**config.mk**
```make
export PLATFORM = asap7
export DESIGN_NAME = fft_cbfp_lzc_tracker
export DESIGN_NICKNAME = d
export VERILOG_FILES = /design/src/rtl/fft_cbfp_lzc_tracker.sv
export SDC_FILE = /design/constraint.sdc
export NUM_CORES = 1
export LEC_CHECK = 0
export BUFFER_PORTS_ARGS = -buffer_cell BUFx3_ASAP7_75t_R
export CORE_ASPECT_RATIO = 1.25
export CORE_MARGIN = 0.5
export CORE_UTILIZATION = 50
export CORNER = WC
export CTS_BUF_LIST = BUFx16f_ASAP7_75t_R
export DETAILED_ROUTE_END_ITERATION = 10
export PLACE_DENSITY = 0.76
export SYNTH_ARGS = -nofsm -noshare
export SYNTH_HDL_FRONTEND = slang
export SYNTH_SLANG_ARGS = --single-unit
```
**constraint.sdc**
```tcl
# times in ps, capacitances in fF
create_clock -name clk -period 4890 [get_ports clk]
set_clock_uncertainty 15 [all_clocks]
set_input_delay 0 -clock clk [delete_from_list [all_inputs] [get_ports clk]]
set_output_delay 0 -clock clk [all_outputs]
set_load 1 [all_outputs]
```
**src/rtl/fft_cbfp_lzc_tracker.sv**
```systemverilog
// Block-floating-point exponent tracker: finds the minimum redundant-sign-bit
// count over each block of FFT beats and queues one shift value per block.

module cbfp_lane #(
   parameter int DIN_W = 23,
   parameter int SH_W  = 5
) (
   input  logic [DIN_W-1:0] re,
   input  logic [DIN_W-1:0] im,
   output logic [SH_W-1:0]  lane_min
);

   // Fold the sign into the magnitude bits; redundant sign bits become leading zeros.
   function automatic logic [SH_W-1:0] rsb(input logic [DIN_W-1:0] x);
      logic [DIN_W-2:0] y;
      logic [SH_W-1:0]  n;
      y = x[DIN_W-2:0] ^ {(DIN_W-1){x[DIN_W-1]}};
      n = SH_W'(DIN_W-1);
      for (int i = 0; i < DIN_W-1; i++)
         if (y[i]) n = SH_W'(DIN_W-2-i);
      return n;
   endfunction

   logic [SH_W-1:0] rsb_re, rsb_im;

   always_comb begin
      rsb_re   = rsb(re);
      rsb_im   = rsb(im);
      lane_min = (rsb_re < rsb_im) ? rsb_re : rsb_im;
   end

endmodule

module fft_cbfp_lzc_tracker #(
   parameter  int LANES         = 16,
   parameter  int DIN_W         = 23,
   parameter  int BEATS_PER_BLK = 4,
   parameter  int DEPTH         = 4,
   localparam int SH_W          = $clog2(DIN_W),
   localparam int LV_W          = $clog2(DEPTH+1)
) (
   input  logic                         clk,
   input  logic                         rstn,
   input  logic                         clear,
   input  logic                         in_valid,
   output logic                         in_ready,
   input  logic [LANES-1:0][DIN_W-1:0]  din_re,
   input  logic [LANES-1:0][DIN_W-1:0]  din_im,
   output logic                         out_valid,
   input  logic                         out_ready,
   output logic [SH_W-1:0]              out_shift,
   output logic [LV_W-1:0]              level,
   output logic                         ovf_err
);

   localparam int PTR_W = $clog2(DEPTH);
   localparam int CNT_W = (BEATS_PER_BLK > 1) ? $clog2(BEATS_PER_BLK) : 1;
   localparam logic [CNT_W-1:0] LAST_BEAT = CNT_W'(BEATS_PER_BLK-1);
   localparam logic [LV_W-1:0]  FULL_LVL  = LV_W'(DEPTH);
   localparam logic [SH_W-1:0]  MAX_RSB   = SH_W'(DIN_W-1);

   logic [LANES-1:0][SH_W-1:0] lane_min;
   logic [SH_W-1:0]            beat_min;
   logic [SH_W-1:0]            blk_min;
   logic [SH_W-1:0]            acc_min;
   logic [CNT_W-1:0]           beat_cnt;
   logic [PTR_W-1:0]           wptr, rptr;
   logic [SH_W-1:0]            mem [DEPTH];
   logic                       accept, last, full, push, do_push, pop;

   for (genvar g = 0; g < LANES; g++) begin : g_lane
      cbfp_lane #(.DIN_W(DIN_W), .SH_W(SH_W)) u_lane (
         .re       (din_re[g]),
         .im       (din_im[g]),
         .lane_min (lane_min[g])
      );
   end

   always_comb begin
      beat_min = MAX_RSB;
      for (int l = 0; l < LANES; l++)
         if (lane_min[l] < beat_min) beat_min = lane_min[l];
   end

   // The first beat of a block ignores the stale accumulator, which also
   // makes single-beat blocks push beat_min directly.
   always_comb begin
      if (beat_cnt == '0) blk_min = beat_min;
      else                blk_min = (beat_min < acc_min) ? beat_min : acc_min;
   end

   assign last      = (beat_cnt == LAST_BEAT);
   assign full      = (level == FULL_LVL);
   assign in_ready  = !(full && last);
   assign accept    = in_valid && in_ready;
   assign push      = accept && last;
   assign do_push   = push && !full;
   assign pop       = out_ready && (level != '0);
   assign out_valid = (level != '0);
   assign out_shift = out_valid ? mem[rptr] : '0;

   always_ff @(posedge clk or negedge rstn) begin
      if (!rstn) begin
         beat_cnt <= '0;
         acc_min  <= MAX_RSB;
         wptr     <= '0;
         rptr     <= '0;
         level    <= '0;
         ovf_err  <= 1'b0;
      end else if (clear) begin
         beat_cnt <= '0;
         acc_min  <= MAX_RSB;
         wptr     <= '0;
         rptr     <= '0;
         level    <= '0;
         ovf_err  <= 1'b0;
      end else begin
         if (accept) begin
            beat_cnt <= last ? '0 : beat_cnt + 1'b1;
            acc_min  <= blk_min;
         end
         if (do_push) wptr <= wptr + 1'b1;
         if (pop)     rptr <= rptr + 1'b1;
         case ({do_push, pop})
            2'b10:   level <= level + 1'b1;
            2'b01:   level <= level - 1'b1;
            default: level <= level;
         endcase
         if (push && full) ovf_err <= 1'b1;
      end
   end

   // Storage is not reset; out_shift is masked while the FIFO is empty.
   always_ff @(posedge clk) begin
      if (!clear && do_push) mem[wptr] <= blk_min;
   end

endmodule

```
**asap7_excerpts/config.mk**
```make
# From asap7/config.mk (excerpt)
# The design's config.mk overrides what is set with ?=.
export DONT_USE_CELLS          = *x1p*_ASAP7* *xp*_ASAP7*
export DONT_USE_CELLS          += SDF* ICG*
export IO_PLACER_H             ?= M4
export IO_PLACER_V             ?= M5
export PLACE_DENSITY ?= 0.60
export MIN_ROUTING_LAYER       ?= M2
export MIN_CLK_ROUTING_LAYER   ?= M4
export MAX_ROUTING_LAYER       ?= M7
```
**asap7_excerpts/tech.lef**
```lef
# From asap7/lef/asap7_tech_1x_201209.lef (excerpt)
LAYER M1
  TYPE ROUTING ;
  DIRECTION VERTICAL ;
  PITCH 0.036 ;
  WIDTH 0.018 ;
END M1
LAYER M2
  TYPE ROUTING ;
  DIRECTION HORIZONTAL ;
  WIDTH 0.018 ;
  PITCH 0.045 0.036 ;
END M2
LAYER M3
  TYPE ROUTING ;
  DIRECTION VERTICAL ;
  PITCH 0.036 ;
  WIDTH 0.018 ;
END M3
LAYER M4
  TYPE ROUTING ;
  DIRECTION HORIZONTAL ;
  PITCH 0.048 ;
  WIDTH 0.024 ;
END M4
LAYER M5
  TYPE ROUTING ;
  DIRECTION VERTICAL ;
  PITCH 0.048 ;
  WIDTH 0.024 ;
END M5
LAYER M6
  TYPE ROUTING ;
  DIRECTION HORIZONTAL ;
  PITCH 0.064 ;
  WIDTH 0.032 ;
END M6
LAYER M7
  TYPE ROUTING ;
  DIRECTION VERTICAL ;
  PITCH 0.064 ;
  WIDTH 0.032 ;
  TYPE ROUTING ;
  DIRECTION VERTICAL ;
END M7
# From asap7/lef/asap7sc7p5t_28_R_1x_220121a.lef (excerpt)
SITE asap7sc7p5t
  CLASS CORE ;
  SIZE 0.054 BY 0.270 ;
END asap7sc7p5t
```
**asap7_excerpts/setRC.tcl**
```tcl
# From asap7/setRC.tcl (excerpt)
# kohm/um and fF/um, for estimates until the routed wires are extracted.
set_layer_rc -layer M2 -resistance 4.62311E-02 -capacitance 1.84542E-01
set_layer_rc -layer M3 -resistance 3.63251E-02 -capacitance 1.53955E-01
set_layer_rc -layer M4 -resistance 2.03083E-02 -capacitance 1.89434E-01
set_layer_rc -layer M5 -resistance 1.93005E-02 -capacitance 1.71593E-01
set_layer_rc -layer M6 -resistance 1.18619E-02 -capacitance 1.76146E-01
set_layer_rc -layer M7 -resistance 1.25311E-02 -capacitance 1.47030E-01
set_wire_rc -signal -resistance 3.23151E-02 -capacitance 1.73323E-01
set_wire_rc -clock -resistance 5.13971E-02 -capacitance 1.44549E-01
```
**asap7_excerpts/cells.lib**
```liberty
/* Excerpt of the cell library that the flow read, with its values unchanged. Cells: for some kinds
   of gate, the type with the most instances after synthesis (run 1). Some cells of the worst setup
   path after synthesis (run 1) are included. Delay tables are given for some arcs of that path, cut
   to the rows and columns near its slews and loads. Of an arc's conditions, only those that set its
   delay on the path are kept. Units and nominal conditions, the same in each file, are given once.
   Other cells, attributes and tables are omitted. */
/* asap7/lib/NLDM/asap7sc7p5t_AO_RVT_SS_nldm_211120.lib.gz */
library (asap7sc7p5t_AO_RVT_SS_nldm_211120) {
  delay_model : table_lookup;
  capacitive_load_unit (1,ff);
  leakage_power_unit : "1pW";
  time_unit : "1ps";
  voltage_unit : "1V";
  nom_temperature : 100;
  nom_voltage : 0.63;
  operating_conditions (PVT_0P63V_100C) {
    process : 1;
    temperature : 100;
    voltage : 0.63;
  }
  lu_table_template (delay_template_7x7_x1) {
    variable_1 : input_net_transition;
    variable_2 : total_output_net_capacitance;
  }
  cell (AO21x1_ASAP7_75t_R) {
    area : 0.08748;
    leakage_power () {
      value : 1595.57;
    }
    pin (Y) {
      direction : output;
      function : "(A1 * A2) + (B)";
    }
    pin (A1) {
      direction : input;
      capacitance : 0.514506;
    }
    pin (A2) {
      direction : input;
      capacitance : 0.528252;
    }
    pin (B) {
      direction : input;
      capacitance : 0.529141;
    }
  }
  cell (AOI22x1_ASAP7_75t_R) {
    area : 0.1458;
    pin (Y) {
      direction : output;
      function : "(!A1 * !B1) + (!A1 * !B2) + (!A2 * !B1) + (!A2 * !B2)";
      timing () {
        related_pin : "A2";
        timing_sense : negative_unate;
        timing_type : combinational;
        when : "(A1 * !B1 * B2)";
        cell_rise (delay_template_7x7_x1) {
          index_1 ("10, 20, 40");
          index_2 ("0.72, 1.44");
          values ( \
            "18.1625, 22.9459", \
            "21.0395, 25.8535", \
            "26.5364, 31.9826" \
          );
        }
      }
    }
    pin (A1) {
      direction : input;
      capacitance : 0.987656;
    }
    pin (A2) {
      direction : input;
      capacitance : 1.12209;
    }
    pin (B1) {
      direction : input;
      capacitance : 0.901128;
    }
    pin (B2) {
      direction : input;
      capacitance : 1.03835;
    }
  }
}
/* asap7/lib/NLDM/asap7sc7p5t_INVBUF_RVT_SS_nldm_220122.lib.gz */
library (asap7sc7p5t_INVBUF_RVT_SS_nldm_211120) {
  lu_table_template (delay_template_7x7_x1) {
    variable_1 : input_net_transition;
    variable_2 : total_output_net_capacitance;
  }
  cell (BUFx6f_ASAP7_75t_R) {
    area : 0.1458;
    pin (Y) {
      direction : output;
      function : "A";
      timing () {
        related_pin : "A";
        timing_sense : positive_unate;
        timing_type : combinational;
        cell_fall (delay_template_7x7_x1) {
          index_1 ("20, 40, 80");
          index_2 ("2.88, 5.76, 11.52");
          values ( \
            "28.8082, 32.1925, 37.8381", \
            "35.6888, 39.0962, 44.7122", \
            "45.8207, 49.4843, 55.4354" \
          );
        }
      }
    }
    pin (A) {
      direction : input;
      capacitance : 1.11924;
    }
  }
  cell (INVx1_ASAP7_75t_R) {
    area : 0.04374;
    leakage_power () {
      value : 707.158;
    }
    pin (Y) {
      direction : output;
      function : "!A";
    }
    pin (A) {
      direction : input;
      capacitance : 0.578766;
    }
  }
}
/* asap7/lib/NLDM/asap7sc7p5t_OA_RVT_SS_nldm_211120.lib.gz */
library (asap7sc7p5t_OA_RVT_SS_nldm_211120) {
  lu_table_template (delay_template_7x7_x1) {
    variable_1 : input_net_transition;
    variable_2 : total_output_net_capacitance;
  }
  cell (OA211x2_ASAP7_75t_R) {
    area : 0.11664;
    pin (Y) {
      direction : output;
      function : "(A1 * B * C) + (A2 * B * C)";
      timing () {
        related_pin : "A2";
        timing_sense : positive_unate;
        timing_type : combinational;
        cell_rise (delay_template_7x7_x1) {
          index_1 ("5, 10, 20");
          index_2 ("1.44, 2.88");
          values ( \
            "37.2844, 43.7591", \
            "38.6386, 45.1171", \
            "41.541, 48.0157" \
          );
        }
      }
    }
    pin (A1) {
      direction : input;
      capacitance : 0.452518;
    }
    pin (A2) {
      direction : input;
      capacitance : 0.481403;
    }
    pin (B) {
      direction : input;
      capacitance : 0.364942;
    }
    pin (C) {
      direction : input;
      capacitance : 0.375156;
    }
  }
}
/* asap7/lib/NLDM/asap7sc7p5t_SIMPLE_RVT_SS_nldm_211120.lib.gz */
library (asap7sc7p5t_SIMPLE_RVT_SS_nldm_211120) {
  lu_table_template (delay_template_7x7_x1) {
    variable_1 : input_net_transition;
    variable_2 : total_output_net_capacitance;
  }
  cell (AND3x1_ASAP7_75t_R) {
    area : 0.08748;
    leakage_power () {
      value : 1507.8;
    }
    pin (Y) {
      direction : output;
      function : "(A * B * C)";
    }
    pin (A) {
      direction : input;
      capacitance : 0.548668;
    }
    pin (B) {
      direction : input;
      capacitance : 0.511133;
    }
    pin (C) {
      direction : input;
      capacitance : 0.510343;
    }
  }
  cell (NOR2x1_ASAP7_75t_R) {
    area : 0.08748;
    leakage_power () {
      value : 1352.53;
    }
    pin (Y) {
      direction : output;
      function : "(!A * !B)";
    }
    pin (A) {
      direction : input;
      capacitance : 0.940205;
    }
    pin (B) {
      direction : input;
      capacitance : 0.955654;
    }
  }
  cell (OR3x1_ASAP7_75t_R) {
    area : 0.08748;
    leakage_power () {
      value : 1201.74;
    }
    pin (Y) {
      direction : output;
      function : "(A) + (B) + (C)";
      timing () {
        related_pin : "B";
        timing_sense : positive_unate;
        timing_type : combinational;
        cell_fall (delay_template_7x7_x1) {
          index_1 ("10, 20, 40");
          index_2 ("0.72, 1.44, 2.88");
          values ( \
            "43.5176, 49.032, 58.0555", \
            "45.6194, 51.1394, 60.1678", \
            "49.9718, 55.5064, 64.4964" \
          );
        }
      }
    }
    pin (A) {
      direction : input;
      capacitance : 0.549179;
    }
    pin (B) {
      direction : input;
      capacitance : 0.510903;
    }
    pin (C) {
      direction : input;
      capacitance : 0.511424;
    }
  }
}
```
=== Use of the excerpt's cells after synthesis (run 1) ===
{| class="wikitable"
|+ Instances and area
! library cell !! count !! area of all instances (µm²)
|-
| INVx1 || 820 || 35.867
|-
| AO21x1 || 622 || 54.413
|-
| AND3x1 || 403 || 35.254
|-
| NOR2x1 || 332 || 29.043
|-
| OR3x1 || 305 || 26.681
|-
| OA211x2 || 137 || 15.980
|-
| AOI22x1 || 34 || 4.957
|-
| BUFx6f || 6 || 0.875
|-
| other types (41) || 1908 || 222.170
|-
| all cells || 4567 || 425.240
|}

=== Worst setup path after synthesis (run 1), arc by arc ===
No wires, ideal clock.

* Path kind: in2reg
* Input arrival: 0.0 ps

{| class="wikitable"
|+ Arc by arc
! library cell !! timing arc !! edge in and out !! input transition (ps) !! load capacitance (fF) !! arc delay (ps) !! arrival at the output (ps)
|-
| BUFx2 || A -> Y || fall -> fall || 0.0 || 4.99 || 36.5 || 36.5
|-
| OR3x1 || B -> Y || fall -> fall || 31.8 || 1.01 || 50.4 || 86.9
|-
| OA211x2 || A2 -> Y || fall -> fall || 21.8 || 0.48 || 48.9 || 135.8
|-
| OA211x2 || A2 -> Y || fall -> fall || 19.7 || 0.53 || 48.5 || 184.3
|-
| AO21x1 || A2 -> Y || fall -> fall || 19.8 || 0.93 || 34.0 || 218.3
|-
| AO221x1 || B1 -> Y || fall -> fall || 17.3 || 0.43 || 41.9 || 260.2
|-
| AO32x1 || A3 -> Y || fall -> fall || 16.3 || 1.29 || 51.7 || 311.9
|-
| OA211x2 || A2 -> Y || fall -> fall || 24.2 || 3.54 || 62.0 || 373.9
|-
| OA211x2 || A2 -> Y || fall -> fall || 35.1 || 2.36 || 60.7 || 434.6
|-
| AO21x1 || B -> Y || fall -> fall || 29.4 || 2.42 || 47.2 || 481.7
|-
| AO22x1 || B1 -> Y || fall -> fall || 31.9 || 2.86 || 58.7 || 540.4
|-
| AOI21x1 || A1 -> Y || fall -> rise || 38.0 || 5.50 || 53.5 || 593.9
|-
| (+52 left out) || n/a || n/a || n/a || n/a || n/a || n/a
|-
| MAJx2 || C -> Y || fall -> fall || 17.0 || 1.32 || 44.2 || 3067.3
|-
| AO211x2 || A2 -> Y || fall -> fall || 18.6 || 0.46 || 35.8 || 3103.1
|-
| AO222x2 || B2 -> Y || fall -> fall || 12.0 || 1.12 || 64.4 || 3167.5
|-
| BUFx6f || A -> Y || fall -> fall || 23.6 || 4.74 || 32.3 || 3199.8
|-
| AND2x2 || B -> Y || fall -> fall || 15.5 || 1.67 || 32.8 || 3232.6
|-
| OR3x1 || C -> Y || fall -> fall || 16.6 || 1.32 || 50.2 || 3282.8
|-
| AO211x2 || A2 -> Y || fall -> fall || 25.6 || 1.12 || 39.6 || 3322.4
|-
| AOI22x1 || A2 -> Y || fall -> rise || 15.4 || 1.42 || 24.4 || 3346.8
|-
| OA21x2 || A2 -> Y || rise -> rise || 45.9 || 1.12 || 40.9 || 3387.7
|-
| BUFx6f || A -> Y || rise -> rise || 17.5 || 5.38 || 28.5 || 3416.2
|-
| OA211x2 || A2 -> Y || rise -> rise || 19.0 || 1.99 || 43.7 || 3459.9
|-
| OA22x2 || B1 -> Y || rise -> rise || 26.5 || 0.52 || 34.1 || 3494.0
|}

* Arrival time: 3494.0 ps
* Required time: 4846.8 ps
* Slack: 1352.8 ps

==> metrics.md, run 1 <==
| Metric | Value |
|---|---|
| Core region area | 843 µm² |
| Crit path max-delay family | compound AO/OA/AOI/OAI gates |
| Asr flop ratio synth | 0.429 |
| Post-synthesis sequential area ratio | 0.0271 |
| Horiz. Die Dim | 27.1 µm |
| Cell taking the most area after synthesis | AO21x1 |
| Gr ovfl total | 0 |
| Antenna viol nets, final | 0 |
| Fmax | roughly 0.26 GHz |
| R2R depth | 8 |
| Main synth FF type | DFFHQNx1 |
| Buf/Inv on CP | 2 |
| Ant. Diodes | 0 |
| Final wirelength | 11400 µm |
| Wire length on M2 | 3640 µm |
| FF-to-FF setup slack | 4294 ps |
| WHS Path Cells | 3 |
| HPWL after DPL | 9940 µm |
| Netlist cell types | 49 |
| WP depth | 70 |
| Routability cong. | 0.602 |
| DRC violations left | 0 |
| Synthesized area | 425 µm² |
| Die Area | 910 µm² |
| Worst EP arrival | between 3000 and 4000 ps |
| Synth top area share | 0.128 |
| Synth Instances | 4567 |
| Average wire per standard cell | 2.06 µm |
| Worst slew pin tran | approximately 190 ps |
| Fillers | 4904 |
| Ports | 752 |
| Worst-Skew Late Latency | around 56 ps |
| Cell mode on critical path | AO21x1 |
| Clk buf depth | 2 |
| Tmin final | 3813 ps |
| Row count | 120 |
| Global-route wire length before repair | 17600 µm |
| Synthesis-stage register bit count | 35 |
| Fin nets | ~5900 |
| TritonCTS Sinks | 35 |
| GRT Util Overall | 0.143 |
| Fin. max-slew vios | 0 |
| Worst path max stage delay | between 90 and 100 ps |
| Largest net degree at the start of global routing | 42 |
| Yosys warnings | 1 |
| Final Hold Viols | 0 |
| Worst Hold Class | in -> reg |
| Setup crit end kind | flop |
| MaxCap Viol Count | 0 |
| Syn_area_per_cell | 0.0931 µm² |
| Post-CTS Resized | 0 |
| IO Port Bufs | 751 |
| DRT iter0 DRCs | 966 |
| M3 WL post-DR | about 5900 µm |
| Top cells by area, synth | AO21x1 (13%), INVx1 (8.4%), AND3x1 (8.3%) |
| Final period utilization | 0.780 |
| Uppermost layer routed | M7 |
| Status | finished clean |
| CTS root buffer | BUFx16f |
| Starting density of the core | 0.504 |
| CTS tree | done |
| CP Launch Type | input port |
| Final setup TNS | 0 ps |
| Slew HR | 0.418 |
| Cts bufs inserted | 5 |
| Crit-path slowest cell | OAI21x1 |
| Number of global-route vias before repair | 38300 |
| RSZ-0062 raised after global routing | no |
| P&R area growth vs syn | 15.7% |
| Vias after detailed routing | 42700 |
| M4 wire length | ~1400 µm |
| Critical path data required time | around 5000 ps |
| Via/cell ratio | 7.75 |
| WS Path Type | in -> reg |
| Final Setup Violations | 0 |
| H-tree levels | 2 |
| Clock transition at path regs | 14 ps |
| Crit path max fanout | 31 |
| Share of cells above drive strength 1 | 0.314 |
| Drt pass-1 iters | 6 |
| Vert. Die Dim | 33.6 µm |
==> per-layer routing <==
layer,track usage,vias to the layer above
M7,0,-
M6,0,2
M5,0.0303,8
M4,0.0445,381
M3,0.318,2453
M2,0.293,22300
M1,-,17600
==> cells in the mapped netlist (8+ instances only) <==
cell and n:
AND2x2 181, AND3x1 403, AND4x1 42, AND5x1 20
AO211x2 14, AO21x1 622, AO221x1 54, AO22x1 121
AO31x2 17, AO32x1 108, AOI211x1 34, AOI21x1 121
AOI221x1 13, AOI22x1 34, BUFx2 125, DFFASRHQNx1 15
DFFHQNx1 20, INVx1 820, MAJx2 42, NAND2x1 265
NAND3x1 45, NOR2x1 332, NOR3x1 23, OA211x2 137
OA21x2 253, OA31x2 8, OAI21x1 78, OAI22x1 9
OR2x2 118, OR3x1 305, OR4x1 38, OR5x1 34
XNOR2x2 39, XOR2x2 29
==> area by class of cell <==
cell class                      count  area, µm²  share of cell area
Clock buffer                        6       1.92             0.00391
Clock inverter                      2      0.146            0.000296
Inverter                          820       35.9              0.0729
Multi-Input combinational cell   3571        367               0.746
Sequential cell                    35       11.5              0.0234
Tap cell                          301       8.78              0.0178
Tie cell                           15      0.656             0.00133
Timing Repair Buffer              759       66.3               0.135
==> worst paths after layout <==
check | start | endpoint
min | in_valid | beat_cnt[0]$_DFFE_PN0P_
max reg2reg | level[0]$_DFFE_PN0P_ | mem[3][1]$_DFFE_PP_
min in group asynchronous | rstn | acc_min[3]$_DFFE_PN0P_
max | din_im[22] | acc_min[1]$_DFFE_PN1P_
max in group asynchronous | rstn | acc_min[1]$_DFFE_PN1P_
min reg2reg | ovf_err$_DFFE_PN0P_ | ovf_err$_DFFE_PN0P_
==> state kept, by name, indices dropped and copies added (netlist names) <==
register,count
mem,20
acc_min,5
level,3
beat_cnt,2
rptr,2
wptr,2
ovf_err,1
==> cell families (layout without fill, tap and decap cells) <==
group           count (synthesis)  after routing  share of synthesized area
compound gates               1650           1650                      0.433
buf+inv                       960           1587                      0.110
xor+xnor                       68             68                     0.0256
other cells                     1             15                   0.000103
simple gates                 1811           1811                      0.391
flops                          35             35                     0.0271
fa+ha+maj                      42             42                     0.0130
==> layout by cell type, fill, tap and decap left out, types with 137 or more instances in the layout <==
| cell | instances |
|---|---|
| BUFx3 | 751 |
| OA211x2 | 137 |
| OR3x1 | 305 |
| INVx1 | 820 |
| AO21x1 | 622 |
| OA21x2 | 253 |
| NAND2x1 | 265 |
| AND2x2 | 181 |
| NOR2x1 | 332 |
| AND3x1 | 403 |
==> worst register-to-register path, stage by stage (launching register included) <==
cell and delay (ps):
DFFASRHQNx1 108, INVx1 36, OR5x1 94, NAND2x1 45, OR3x1 93, OR3x1 69, OR2x2 54, AO21x1 33
OA22x2 32
==> per-stage QoR <==
stage | hold slack, ps | area [µm²] | setup WS (ps) | cells | utilization
5_1_grt | 11.6 | 492 | 970 | 5509 | 0.583
3_3_place_gp | -5.61 | 489 | 1108 | 5494 | 0.580
2_1_floorplan | -57.8 | 426 | 1353 | 4581 | -
4_1_cts | 10.0 | 492 | 1120 | 5509 | 0.583
6_report | 11.7 | 492 | 1077 | 5509 | 0.583
3_5_place_dp | -4.91 | 489 | 1059 | 5494 | 0.580
==> what timing repair did <==
action,CTS,global route
hold buffers,7,0
setup buffers,0,0
endpoints found under the hold margin,24,0
Power of run 1 is not shown: default switching activity piles up to over one toggle a cycle in this logic, so the estimate is an artifact.
==> inputs of run 2 (changes only) <==
- PLACE_DENSITY: 0.76 -> 0.78
- clock period: 4890 -> 3430 ps (I/O delays scaled with it)
==> run 2 against run 1 <==
Net effect: core utilization rose by 3.2 points; first-iteration DRC count down 7.2%; worst hold slack better by 0.34 ps; non-clock buffer count increased by 299; global-route usage rose by 0.26 points; cell count up 5.5%; die area did not move.
==> metrics.md, run 2 (synthesis results as in run 1) <==
| Metric | Value |
|---|---|
| Fin. max-slew vios | 0 |
| IO Port Bufs | ~750 |
| Setup crit end kind | flop |
| Worst slew pin tran | 151 ps |
| Fin nets | 6249 |
| Cell mode on critical path | OA211x2 |
| Worst path max stage delay | 78 ps |
| Final Hold Viols | 0 |
| HPWL after DPL | 10100 µm |
| Clock transition at path regs | around 13 ps |
| Worst-Skew Late Latency | 55 ps |
| Fmax | 0.293 GHz |
| CTS root buffer | BUFx16f |
| Status | finished clean |
| Drt pass-1 iters | 4 |
| Critical path data required time | approximately 3400 ps |
| Fin area | 519 µm² |
| Ant. Diodes | 0 |
| Largest reg by FF count | mem |
| TritonCTS Sinks | 35 |
| Share of cells above drive strength 1 | 0.355 |
| PnR worst setup slack | approximately 18 ps |
| Core region area | 843 µm² |
| Clk buf depth | 2 |
| Average wire per standard cell | 1.99 µm |
| Final period utilization | 0.995 |
| Fillers | 4748 |
| WS Path Type | in -> reg |
| Largest registers | mem x20, acc_min x5, level x3 |
| Hold slack | ~12 ps |
| RSZ-0062 raised after global routing | yes |
| Gr ovfl total | 0 |
| Cts bufs inserted | 5 |
| Slew HR | 0.528 |
| Die Area | 910 µm² |
| Vias after detailed routing | around 44000 |
| CP Launch Type | input port |
| Final Setup Violations | 0 |
| Number of global-route vias before repair | 40200 |
| Starting density of the core | 0.504 |
| Final wirelength | 11600 µm |
| Largest net degree at the start of global routing | 37 |
| Tmin final | ~3400 ps |
| Most frequent cells in the layout | INVx1 (820), BUFx3 (798), AO21x1 (620) |
| Vert. Die Dim | 33.6 µm |
| Via/cell ratio | around 7.6 |
| P&R area growth vs syn | 22.0% |
| DRT iter0 DRCs | 896 |
| Commonest non-fill, non-tap cell in the layout | INVx1 |
| Post-placement worst setup slack | -75.3 ps |
| Placement Cell Area | 511 µm² |
| Crit-path slowest cell | OR5x1 |
| MaxCap Viol Count | 0 |
| Routability cong. | 0.612 |
| Worst EP arrival | 3430 ps |
| Horiz. Die Dim | between 20 and 30 µm |
| Max reg flops | 20 |
| Ports | about 750 |
| Worst Hold Class | in -> reg |
| GRT Util Overall | 0.145 |
| Global-route wire length before repair | 18100 µm |
| H-tree levels | 2 |
| Multi-input logic area | 369 µm² |
| Row count | 120 |
| Crit path max fanout | 7 |
| CTS tree | done |
| DRC violations left | 0 |
| Antenna viol nets, final | 0 |
| Register Area | 11.5 µm² |
==> run 2: cell types whose count changed in the layout (fill, tap and decap cells not counted), sizes merged <==
cell	change
BUF	+298
INV	+1
OA211	+1
OA21	+1
==> run 2: layout make-up <==
cell class                 count  share of cell area
tie                           15             0.00126
tap                          301              0.0169
multi-input combinational   3573               0.711
clock inverter                 3            0.000253
timing repair buffer        1058               0.176
inverter                     820              0.0692
clock buffer                   5             0.00309
sequential                    35              0.0222
==> run 2: critical path, delay by kind of cell <==
| family | cells | cell delay, ps |
|---|---|---|
| compound gates | 52 | 2527 |
| fa+ha+maj | 5 | 201 |
| buf+inv | 3 | 100 |
| simple gates | 12 | 590 |
==> run 2: repair_timing <==
item,CTS,global route
cloned,1,4
gates resized for setup,5,61
hold buffers,7,0
endpoints found under the hold margin,24,0
pin swaps,5,107
setup buffers,1,23
setup endpoints to repair,14,20
==> run 2: final timing paths <==
| path | from | depth (start not counted) | slack, ps | end |
|---|---|---|---|---|
| max | din_im[10] | 72 | 18 | mem[2][1]$_DFFE_PP_ |
| min | in_valid | 3 | 12 | beat_cnt[0]$_DFFE_PN0P_ |
| max reg2reg | level[0]$_DFFE_PN0P_ | 8 | 2827 | mem[3][1]$_DFFE_PP_ |
| min reg2reg | ovf_err$_DFFE_PN0P_ | 1 | 78 | ovf_err$_DFFE_PN0P_ |
| max in group asynchronous | rstn | 4 | 3319 | acc_min[4]$_DFFE_PN1P_ |
| min in group asynchronous | rstn | 4 | 16 | rptr[1]$_DFFE_PN0P_ |
==> run 2: metrics by stage <==
stage | utilization | cells | TNS, ps
after CTS | 0.609 | 5783 | 0
after global routing | 0.615 | 5810 | -760
final | 0.615 | 5810 | 0
after detailed placement | 0.606 | 5766 | -1288
after floorplan | - | 4581 | -1244
after global placement | 0.606 | 5766 | -445
==> run 2: routing by layer <==
metal / vias up / track usage / routed length (µm)
M1: 18200 / - / -
M2: 23100 / 0.297 / 3640
M3: 2750 / 0.325 / 5950
M4: 396 / 0.0468 / 1540
M5: 2 / 0.0291 / 449
M6: 0 / 0 / 0
M7: - / 0 / 0
Power of run 2 is left out for the same reason.
==> inputs of run 3 (changes only) <==
--- a/config.mk
+++ b/config.mk
@@ -14,3 +14,3 @@
 export DETAILED_ROUTE_END_ITERATION = 10
-export PLACE_DENSITY = 0.78
+export PLACE_DENSITY = 0.76
 export SYNTH_ARGS = -nofsm -noshare
==> constraint.sdc (replaced) <==
# times in ps, capacitances in fF
create_clock -name clk -period 4240 [get_ports clk]
set_clock_uncertainty 15 [all_clocks]
set_input_delay 1272 -clock clk [delete_from_list [all_inputs] [get_ports clk]]
set_output_delay 1272 -clock clk [all_outputs]
set_load 1 [all_outputs]
==> run 3 against run 2 <==
Net effect: the run now ends with setup timing unresolved; sequential share of layout area decreased by 0.12 points; clock-buffer cell count unchanged; worst hold slack better by 69 ps; non-clock buffer count increased by 369; routed wire length increased by 3.5%; cell count grew 6.3%; via count is 3.1% higher; critical path depth is 4 higher; largest cell class unchanged; first-iteration DRC count up 3.9%; global-route usage grew 0.61 points; core utilization grew 3.4 points; design area up 5.5%.
==> metrics.md, run 3 (synthesis results as in run 1) <==
| Metric | Value |
|---|---|
| Worst slew pin tran | 189 ps |
| Worst path max stage delay | ~83 ps |
| Placement Cell Area | 539 µm² |
| Drt pass-1 iters | 7 |
| Critical path data required time | about 4300 ps |
| Clk buf depth | 2 |
| Tmin final | 4698 ps |
| Final Hold Viols | 0 |
| HP Start | ovf_err$_DFFE_PN0P_ |
| Worst-Skew Late Latency | 55 ps |
| Crit path max fanout | 8 |
| Global-route wire length before repair | 18800 µm |
| WHS Path Cells | 1 |
| P&R area growth vs syn | 28.7% |
| GRT Util Overall | 0.151 |
| Uppermost layer routed | M6 |
| Largest registers | mem x20, acc_min x5, level x3 |
| Worst min-delay path endpoint | ovf_err$_DFFE_PN0P_ |
| Via/cell ratio | 7.42 |
| Multi-input logic area | 368 µm² |
| Fmax | roughly 0.21 GHz |
| Largest net degree at the start of global routing | 35 |
| Core region area | 843 µm² |
| Crit-path slowest cell | OA211x2 |
| CTS root buffer | BUFx16f |
| Setup crit end kind | flop |
| IO Port Bufs | 751 |
| Cts bufs inserted | 5 |
| Final core utilization | 0.649 |
| Vias after detailed routing | approximately 46000 |
| H-tree levels | 2 |
| Number of global-route vias before repair | 42300 |
| Slew HR | 0.410 |
| Horiz. Die Dim | 27.1 µm |
| M4 wire length | 1510 µm |
| HPWL after DPL | ~11000 µm |
| Gr ovfl total | 0 |
| Starting density of the core | 0.504 |
| DRT iter0 DRCs | just over 900 |
| Final period utilization | 1.11 |
| Vert. Die Dim | between 30 and 40 µm |
| Average wire per standard cell | 1.94 µm |
| Register Area | approximately 12 µm² |
| Reg-to-Reg End | mem[3][1]$_DFFE_PP_ |
| Die Area | 910 µm² |
| DRC violations left | 0 |
| Most frequent cells in the layout | BUFx3 (836), INVx1 (817), AO21x1 (621) |
| Commonest non-fill, non-tap cell in the layout | BUFx3 |
| Cell mode on critical path | OA211x2 |
| FF-to-FF setup slack | 3640 ps |
| Reg2reg start | level[0]$_DFFE_PN0P_ |
| M3 WL post-DR | 6370 µm |
| Clock transition at path regs | 14 ps |
| Routability cong. | roughly 0.62 |
| R2R depth | 8 |
| Worst EP arrival | about 4700 ps |
| Ant. Diodes | 0 |
| Antenna viol nets, final | 0 |
| Wire length on M2 | 3730 µm |
| Fillers | 4775 |
| Max reg flops | 20 |
| RSZ-0062 raised after global routing | yes |
| Worst Hold Class | reg -> reg |
| Ports | 752 |
| Final wirelength | ~12000 µm |
| TritonCTS Sinks | 35 |
| WS Path Type | in -> reg |
| Status | finished with violations |
| Violated checks | setup timing |
| Largest reg by FF count | mem |
| Row count | 120 |
| CP Launch Type | input port |
| CTS tree | done |
| Fin. max-slew vios | 0 |
| Fin area | about 550 µm² |
| Final Setup Violations | 20 |
| MaxCap Viol Count | 0 |
| Share of cells above drive strength 1 | 0.396 |
| PnR worst setup slack | -458 ps |
| Fin nets | 6617 |
==> run 3: cell count changes in the layout (fill, tap and decap cells not counted), moves of 3 or more <==
cell and delta:
BUFx2 +310, BUFx3 +38, BUFx4f +3, BUFx6f +15, INVx1 -3
==> run 3: layout make-up <==
cell class | instances | area share
multi-input cells | 3572 | 0.673
repair buffers | 1427 | 0.220
inverters | 820 | 0.0657
flip-flops and latches | 35 | 0.0210
well taps | 301 | 0.0160
clock buffers | 5 | 0.00293
tie cells | 15 | 0.00120
clock inverters | 3 | 0.000293
==> run 3: repair_timing <==
item                       4_1_cts  5_1_grt
hold buffers                     0        0
gates cloned                     4        0
pin swaps                      100       32
gates resized for setup         64        6
setup endpoints to repair       20       20
setup buffers                   31        4
==> run 3: worst max path at each step <==
stage	start	end	slack (ps)	cells after the start
detailed placement	din_im[22]	mem[1][1]$_DFFE_PP_	-558	76
floorplan	din_re[45]	mem[1][1]$_DFFE_PP_	-554	78
global route	din_im[45]	mem[2][3]$_DFFE_PP_	-521	78
global placement	din_im[22]	mem[1][1]$_DFFE_PP_	-509	75
finish	din_re[45]	mem[2][3]$_DFFE_PP_	-458	76
CTS	din_re[45]	acc_min[1]$_DFFE_PN1P_	-413	74
==> run 3: worst max-delay path, delay by kind of cell <==
kind | cells | cell delay [ps]
XOR/XNOR | 1 | 43
buffers and inverters | 6 | 198
AND/OR/NAND/NOR | 20 | 930
AO/OA/AOI/OAI | 44 | 2043
adder cells (fa/ha/maj) | 5 | 216
==> run 3: routing by layer <==
layer,global-route usage,vias up
M3,0.353,2587
M5,0.0233,4
M2,0.299,23900
M4,0.0482,384
M1,-,18900
M6,0,0
M7,0,-
==> run 3: stage by stage <==
stage | hold WS [ps] | setup slack [ps] | cells | TNS [ps]
detailed placement | 76.4 | -558 | 6131 | -10847
global route | 80.8 | -521 | 6178 | -10111
global placement | 73.7 | -509 | 6131 | -9867
floorplan | 68.5 | -554 | 4581 | -10378
finish | 80.8 | -458 | 6178 | -8788
CTS | 77.3 | -413 | 6174 | -7895
Power of run 3 is left out for the same reason.
